--- config.mk ---
export PLATFORM = ihp-sg13g2
export DESIGN_NAME = cpu_port_bridge
export DESIGN_NICKNAME = d
export VERILOG_FILES = /design/src/rtl/cpu_port_bridge.sv
export SDC_FILE = /design/constraint.sdc
export NUM_CORES = 1
export LEC_CHECK = 0
export BUFFER_PORTS_ARGS = -buffer_cell sg13g2_buf_2
export CORE_ASPECT_RATIO = 0.8
export CORE_UTILIZATION = 53
export CTS_CLUSTER_SIZE = 8
export DETAILED_ROUTE_END_ITERATION = 8
export HOLD_SLACK_MARGIN = 0.15
export PLACE_DENSITY = 0.76
export REMOVE_ABC_BUFFERS = 1
export SKIP_LAST_GASP = 1
export SLEW_MARGIN = 20
export SYNTH_ARGS = -nofsm -noshare
export SYNTH_HDL_FRONTEND = slang
export SYNTH_SLANG_ARGS = --single-unit
--- constraint.sdc ---
create_clock -name clk -period 1.23 [get_ports clk]
set_input_delay 0.1845 -clock clk [delete_from_list [all_inputs] [get_ports clk]]
set_output_delay 0.1845 -clock clk [all_outputs]
set_load 0.005 [all_outputs]
--- src/rtl/cpu_port_bridge.sv ---
// CPU I/O port endpoint: buffers CPU output strobes in a first-word-fall-through FIFO
// drained over valid/ready, and latches external valid/ready words onto the CPU input port.
module cpu_port_bridge #(
    parameter int DEPTH = 8,
    localparam int CW = $clog2(DEPTH) + 1
) (
    input  logic          clk,
    input  logic          rst,
    input  logic [15:0]   cpu_out_port,
    input  logic          cpu_output_valid,
    output logic [15:0]   cpu_in_port,
    output logic [15:0]   m_data,
    output logic          m_valid,
    input  logic          m_ready,
    input  logic [15:0]   s_data,
    input  logic          s_valid,
    output logic          s_ready,
    input  logic          ovf_clr,
    output logic [CW-1:0] level,
    output logic          overflow,
    output logic [7:0]    drop_count
);
    localparam int AW = $clog2(DEPTH);

    logic [15:0]   mem [DEPTH];
    logic [AW-1:0] wptr;
    logic [AW-1:0] rptr;
    logic [CW-1:0] count;
    logic [15:0]   hold;
    logic          rdy;
    logic          pop;
    logic          full;
    logic          push;
    logic          drop;

    always_comb begin
        pop  = (count != '0) & m_ready;
        full = (count == CW'(DEPTH));
        // A full FIFO still accepts a word when the head leaves in the same cycle.
        push = cpu_output_valid & (~full | pop);
        drop = cpu_output_valid & ~push;
    end

    always_ff @(posedge clk) begin
        if (push) begin
            mem[wptr] <= cpu_out_port;
        end
    end

    always_ff @(posedge clk or posedge rst) begin
        if (rst) begin
            wptr  <= '0;
            rptr  <= '0;
            count <= '0;
        end else begin
            if (push) begin
                wptr <= wptr + AW'(1);
            end
            if (pop) begin
                rptr <= rptr + AW'(1);
            end
            if (push && !pop) begin
                count <= count + CW'(1);
            end else if (pop && !push) begin
                count <= count - CW'(1);
            end
        end
    end

    // A drop coinciding with a clear is still counted, so the count reloads to 1.
    always_ff @(posedge clk or posedge rst) begin
        if (rst) begin
            overflow   <= 1'b0;
            drop_count <= '0;
        end else if (ovf_clr) begin
            overflow   <= 1'b0;
            drop_count <= drop ? 8'd1 : 8'd0;
        end else if (drop) begin
            overflow <= 1'b1;
            if (drop_count != 8'hFF) begin
                drop_count <= drop_count + 8'd1;
            end
        end
    end

    always_ff @(posedge clk or posedge rst) begin
        if (rst) begin
            rdy  <= 1'b0;
            hold <= '0;
        end else begin
            rdy <= 1'b1;
            if (s_valid && rdy) begin
                hold <= s_data;
            end
        end
    end

    always_comb begin
        m_data      = mem[rptr];
        m_valid     = (count != '0);
        level       = count;
        cpu_in_port = hold;
        s_ready     = rdy;
    end
endmodule

==> results of run 1 <==
## final timing paths
path / endpoint / slack [ps] / cells after the start
hold / removal: drop_count[6]$_DFFE_PP0P_ / 210 / 2
min in group clk: rptr[2]$_DFFE_PP0P_ / 300 / 1
hold reg to reg: rptr[2]$_DFFE_PP0P_ / 300 / 1
setup reg to reg: mem[4][15]$_DFFE_PP_ / 0 / 7
setup / recovery: m_data[12] / -170 / 4
max in group asynchronous: level[2]$_DFFE_PP0P_ / 730 / 3
## flip-flops by register name, summed over array words and instances (netlist names)
signal / flops
cpu_in_port: 16
drop_count: 8
level: 4
mem: 128
overflow: 1
rptr: 3
s_ready: 1
wptr: 3
## metrics by stage
| stage | setup slack [ps] | TNS [ps] |
|---|---|---|
| detailed placement | -4.14 | -6.23 |
| global placement | 52.3 | 0 |
| floorplan | -775 | -61330 |
| CTS | -205 | -3020 |
| global route | -266 | -5190 |
| finish | -170 | -2420 |
## timing repair
item                                    in CTS  in global routing
setup buffers                                1                 18
endpoints found under the hold margin      157                  0
endpoints found under the setup margin      17                108
pin swaps                                    1                  7
hold buffers                                36                  0
gates resized for setup                     11                 26
## synthesized netlist by cell type, drive strengths merged
library cell,instances,area share
mux4,32,0.088
a21oi,9,0.0059
and3,3,0.0027
dfrbpq,164,0.58
and2,1,0.00065
nor4,5,0.0039
nand3,7,0.0046
tiehi,1,0.00052
nor2,11,0.0058
nor3,7,0.0051
inv,10,0.0039
and4,2,0.0021
nor2b,6,0.0039
mux2,163,0.21
nand2,12,0.0063
xnor2,3,0.0031
nand3b,2,0.0018
or4,2,0.0021
or2,3,0.0020
buf,55,0.050
nand4,1,0.00078
xor2,2,0.0021
o21ai,5,0.0033
or3,3,0.0027
nand2b,5,0.0037
a221oi,3,0.0031
## worst max-delay path, cell delays in order, from the launching register on
cell	delay [ps]
dfrbpq_2	210
buf_4	160
mux4_1	260
mux2_1	130
buf_2	80
## routing by layer
layer   wire, um  GRT usage
Metal2     13900      0.214
Metal5         0          0
Metal3     10300      0.135
Metal4       556    0.00242
## power by group
part | switching, W | internal (W) | total [W]
sequential | 0.000894 | 0.0104 | 0.0113
clock | 0.00172 | 0.00386 | 0.00558
combinational | 0.00211 | 0.00415 | 0.00626
total | 0.00472 | 0.0184 | 0.0231
## kinds of logic (layout without fill, tap and decap cells)
family / after synthesis / after routing / synth area share
compound gates: 17 / 17 / 0.0123
xor+xnor: 5 / 5 / 0.00523
buf+inv: 65 / 260 / 0.0544
flops: 164 / 164 / 0.579
mux: 195 / 195 / 0.301
other cells: 1 / 129 / 0.000523
simple gates: 70 / 70 / 0.0481
## final cells by class
cell class | instances | area [um2]
sequential | 164 | 8040
fill | 1014 | 7100
multi-input combinational | 287 | 5120
timing repair buffer | 197 | 2470
clock buffer | 49 | 1500
tie | 129 | 936
inverter | 10 | 54.4
clock inverter | 4 | 21.8
==> run metrics, run 1 <==
Final setup viols 16; Die Wd 216 um; CTS tree done; post-synthesis cell type count 32; WHS between 200 and 250 ps; routed length per instance 29.4 um; CTS root buffer buf_8; DR vias 4818; tapcell count 0; Worst-Skew Late Latency approximately 370 ps; Clock Skews roughly 4.9 ps; Tmin final 1400 ps; initial antenna violation count 0; Finished Core Util 0.719; outcome finished with violations; CORE AREA 25200 um2; Period Utilization, post-route 1.14; total track usage 0.0858; chip height 180 um; worst slew pin tran ~270 ps; IO Port Bufs 84; final instance area approximately 18000 um2; hpwl dp 17500 um; vias in the first global route around 5300; worst-path maximum fanout 8; area delta synth->final 30.7%; clock sinks between 150 and 200; total CTS buffers 49; CP startpoint rptr[0]$_DFFE_PP0P_; most frequent cells in the layout mux2_1 (163), dfrbpq_1 (163), tiehi (129); first-pass GRT wire length 37800 um; Slew Limit Fails 0; max_cap viols 0; fmax around 0.7 GHz; Power Density 1270 nW/um2; Reg2Reg Launch Point level[1]$_DFFE_PP0P_; mean post-synth cell area 26.9 um2; Final Total Pwr approximately 0.023 W; dpl cell area 15600 um2; Leakage 609 nW; Antenna Nets Post-Route 0; Ys Warns 1; DRT Pass-1 Iters 4; DR vias/cell 5.74; CP Class flip-flop to primary output; CP Capture Type primary output; Finished Layout Cells 840; required time of the critical path 1050 ps; Max transition margin 0.893; fraction of layout cells with a size suffix above 1 0.221; Final Wtd Congestion 0.495; sequential area share after synthesis 0.579; Critical Path Source Type flip-flop; drt total wl 24700 um; peak supply drop 14100 uV; count of state elements after synthesis 164; Boundary Pins 85; Post-Syn Instances around 520; Die ar. between 30000 and 40000 um2; initial core utilization 0.550; GRT overflow 0; H-tree Lvls 5; Starting DRT DRC Count 224; Reg clk slew, reported paths 30 ps; Post-Synthesis Cell Area 13900 um2; pin count of the biggest net entering global routing 17; CTS Buffer Depth 3; Inserted Diodes 0; RSZ-0062 raised after global routing true; Worst Slack Setup Final -170 ps; Std-Cell Rows 37; number of remaining DRC errors 0; fin nets 876; pins over their fanout limit 1; WP data arrival 1220 ps; HP Class primary input to async pin; cell total after placement between 700 and 800; failing checks fanout limit, setup timing; endpoints failing hold 0
Power figures use the tool's default switching activity.
==> run 2, diff against run 1 <==
--- a/config.mk
+++ b/config.mk
@@ -7,11 +7,11 @@
 export LEC_CHECK = 0
 export BUFFER_PORTS_ARGS = -buffer_cell sg13g2_buf_2
 export CORE_ASPECT_RATIO = 0.8
-export CORE_UTILIZATION = 53
+export CORE_UTILIZATION = 35
 export CTS_CLUSTER_SIZE = 8
 export DETAILED_ROUTE_END_ITERATION = 8
 export HOLD_SLACK_MARGIN = 0.15
-export PLACE_DENSITY = 0.76
+export PLACE_DENSITY = 0.53
 export REMOVE_ABC_BUFFERS = 1
 export SKIP_LAST_GASP = 1
 export SLEW_MARGIN = 20
==> run metrics, run 2 (synthesized netlist as in run 1, its figures left out) <==
CORE AREA 38600 um2 (+53%); tapcell count 0 (unchanged); fin nets 880 (+0.46%); pins over their fanout limit 1 (unchanged); Die Wd 258 um (+19%); Final Total Pwr 0.0232 W (+0.27%); worst-path maximum fanout 7 (-1); CP Class flip-flop to primary output; Slowest-stage cell, CP mux4_1; first-pass GRT wire length 38500 um (+1.8%); fraction of layout cells with a size suffix above 1 0.238 (+0.0167); Reg clk slew, reported paths 30 ps (about the same); Power Density 1270 nW/um2 (-0.46%); IO Port Bufs 84 (unchanged); WL Metal2 13900 um (about the same); Slew Limit Fails 0 (unchanged); DR vias/cell 5.59 (-2.5%); Finished Layout Cells 844 (+0.48%); DRT Pass-1 Iters 4 (unchanged); Worst-Skew Late Latency 370 ps (about the same); fmax 0.714 GHz (about the same); delay-heaviest family, CP multiplexers; endpoints failing hold 0 (unchanged); Final Wtd Congestion 0.476 (-3.8%); Metal3 wire len 11300 um (+10%); Critical Path Source Type flip-flop; Inserted Diodes 0 (unchanged); Worst Slack Setup Final -171 ps (-1.01 ps); HP Class primary input to flip-flop; required time of the critical path 1050 ps (about the same); WHS 208 ps (+2.37 ps); Std-Cell Rows 46 (+24%); WP data arrival 1220 ps (about the same); drt total wl 25300 um (+2.3%); initial antenna violation count 0 (unchanged); hpwl dp 18500 um (+5.4%); outcome finished with violations; GRT overflow 0 (unchanged); Antenna Nets Post-Route 0 (unchanged); total track usage 0.0616 (-0.0242); vias in the first global route 5226 (-1.2%); Period Utilization, post-route 1.14 (about the same); H-tree Lvls 5 (unchanged); worst slew pin tran 317 ps (+50.1 ps); Max transition margin 0.873 (-0.0200); Die ar. 54900 um2 (+41%); Largest stage delay, worst path 240 ps (-20 ps); critical-path cell list buf_8, buf_16, mux4_1, mux2_1, buf_2; Boundary Pins 85 (unchanged); number of remaining DRC errors 0 (unchanged); RSZ-0062 raised after global routing true; max_cap viols 0 (unchanged); Metal4 WL 104 um (-81%); total CTS buffers 49 (unchanged); CTS Buffer Depth 3 (unchanged); DR vias 4718 (-2.1%); most frequent cells in the layout mux2_1 (163), dfrbpq_1 (162), tiehi (129); peak supply drop 17400 uV (+23%); Leakage 1430 nW (+140%); pin count of the biggest net entering global routing 17 (unchanged); CTS tree done; CP Capture Type primary output; failing checks fanout limit, setup timing; Clock Skews 10.1 ps (+5.21 ps); CTS root buffer buf_8; worst path bufs/invs 3 (+1); Largest register FFs 128 (unchanged); cell total after placement 735 (+0.27%); routed length per instance 30.0 um (+1.9%); initial core utilization 0.359 (-0.191); clock sinks 164 (unchanged); Largest Register mem; Tmin final 1400 ps (+1.01 ps); Finished Core Util 0.473 (-0.246); # fillers 2111 (+110%); commonest non-fill, non-tap cell in the layout mux2_1; area delta synth->final 31.7%; Starting DRT DRC Count 203 (-9.4%); chip height 213 um (+19%); Final setup viols 16 (unchanged)
run 2: cell types whose count changed in the layout (fill, tap and decap cells not counted), moves of 2 or more:
cell | before | now
buf_4 | 9 | 5
or3_1 | 3 | 1
nor4_2 | 2 | 4
or3_2 | 0 | 2
buf_8 | 50 | 58
buf_1 | 31 | 26
buf_2 | 99 | 105
nor4_1 | 3 | 1
run 2: repair_timing:
item / 4_1_cts / 5_1_grt
pin swaps: 2 / 9
resized for setup: 17 / 25
setup buffers: 3 / 18
endpoints found under the hold margin: 156 / 0
hold buffers: 36 / 0
endpoints found under the setup margin: 61 / 130
cloned: 0 / 0
run 2: through the flow:
step / cell area [um2] / worst slack, ps / setup TNS (ps)
4_1_cts: 17900 / -219 / -3790
2_1_floorplan: 14100 / -775 / -61330
3_3_place_gp: 15700 / -154 / -3800
6_report: 18300 / -171 / -2300
3_5_place_dp: 15700 / -147 / -3190
5_1_grt: 18300 / -256 / -3950
run 2: worst paths after layout:
| check | startpoint | endpoint | slack, ps | cells past startpoint |
|---|---|---|---|---|
| setup / recovery | rptr[0]$_DFFE_PP0P_ | m_data[9] | -170 | 5 |
| hold / removal | cpu_output_valid | wptr[2]$_DFFE_PP0P_ | 210 | 5 |
| setup reg to reg | level[0]$_DFFE_PP0P_ | mem[7][1]$_DFFE_PP_ | 10 | 8 |
| hold reg to reg | mem[5][10]$_DFFE_PP_ | mem[5][10]$_DFFE_PP_ | 310 | 1 |
| max in group asynchronous | rst | drop_count[2]$_DFFE_PP0P_ | 740 | 4 |
| min in group asynchronous | rst | level[1]$_DFFE_PP0P_ | 230 | 2 |
run 2: layer usage:
layer	up-vias	global-route usage	part of all wire
Metal1	2553	-	-
Metal2	2127	0.147	0.55
Metal3	35	0.103	0.45
Metal4	3	0	0.0041
Metal5	-	0	0.00032
run 2: power by group:
part           switching [W]  internal (W)
registers           0.000808        0.0104
logic                0.00218       0.00420
clock network        0.00174       0.00386
run 2: tightest hold or removal path: stages:
cell,delay (ps)
buf_2,80
nand3_1,70
buf_1,90
o21ai_1,60
nand2_1,30
run 2: area by class of cell:
cell class	count	area [um2]	area share
tie cells	129	936	0.0512
multi-input cells	287	5150	0.282
clock buffers	49	1500	0.0823
repair buffers	201	2570	0.141
clock inverters	4	21.8	0.00119
flip-flops and latches	164	8040	0.440
inverters	10	54.4	0.00298
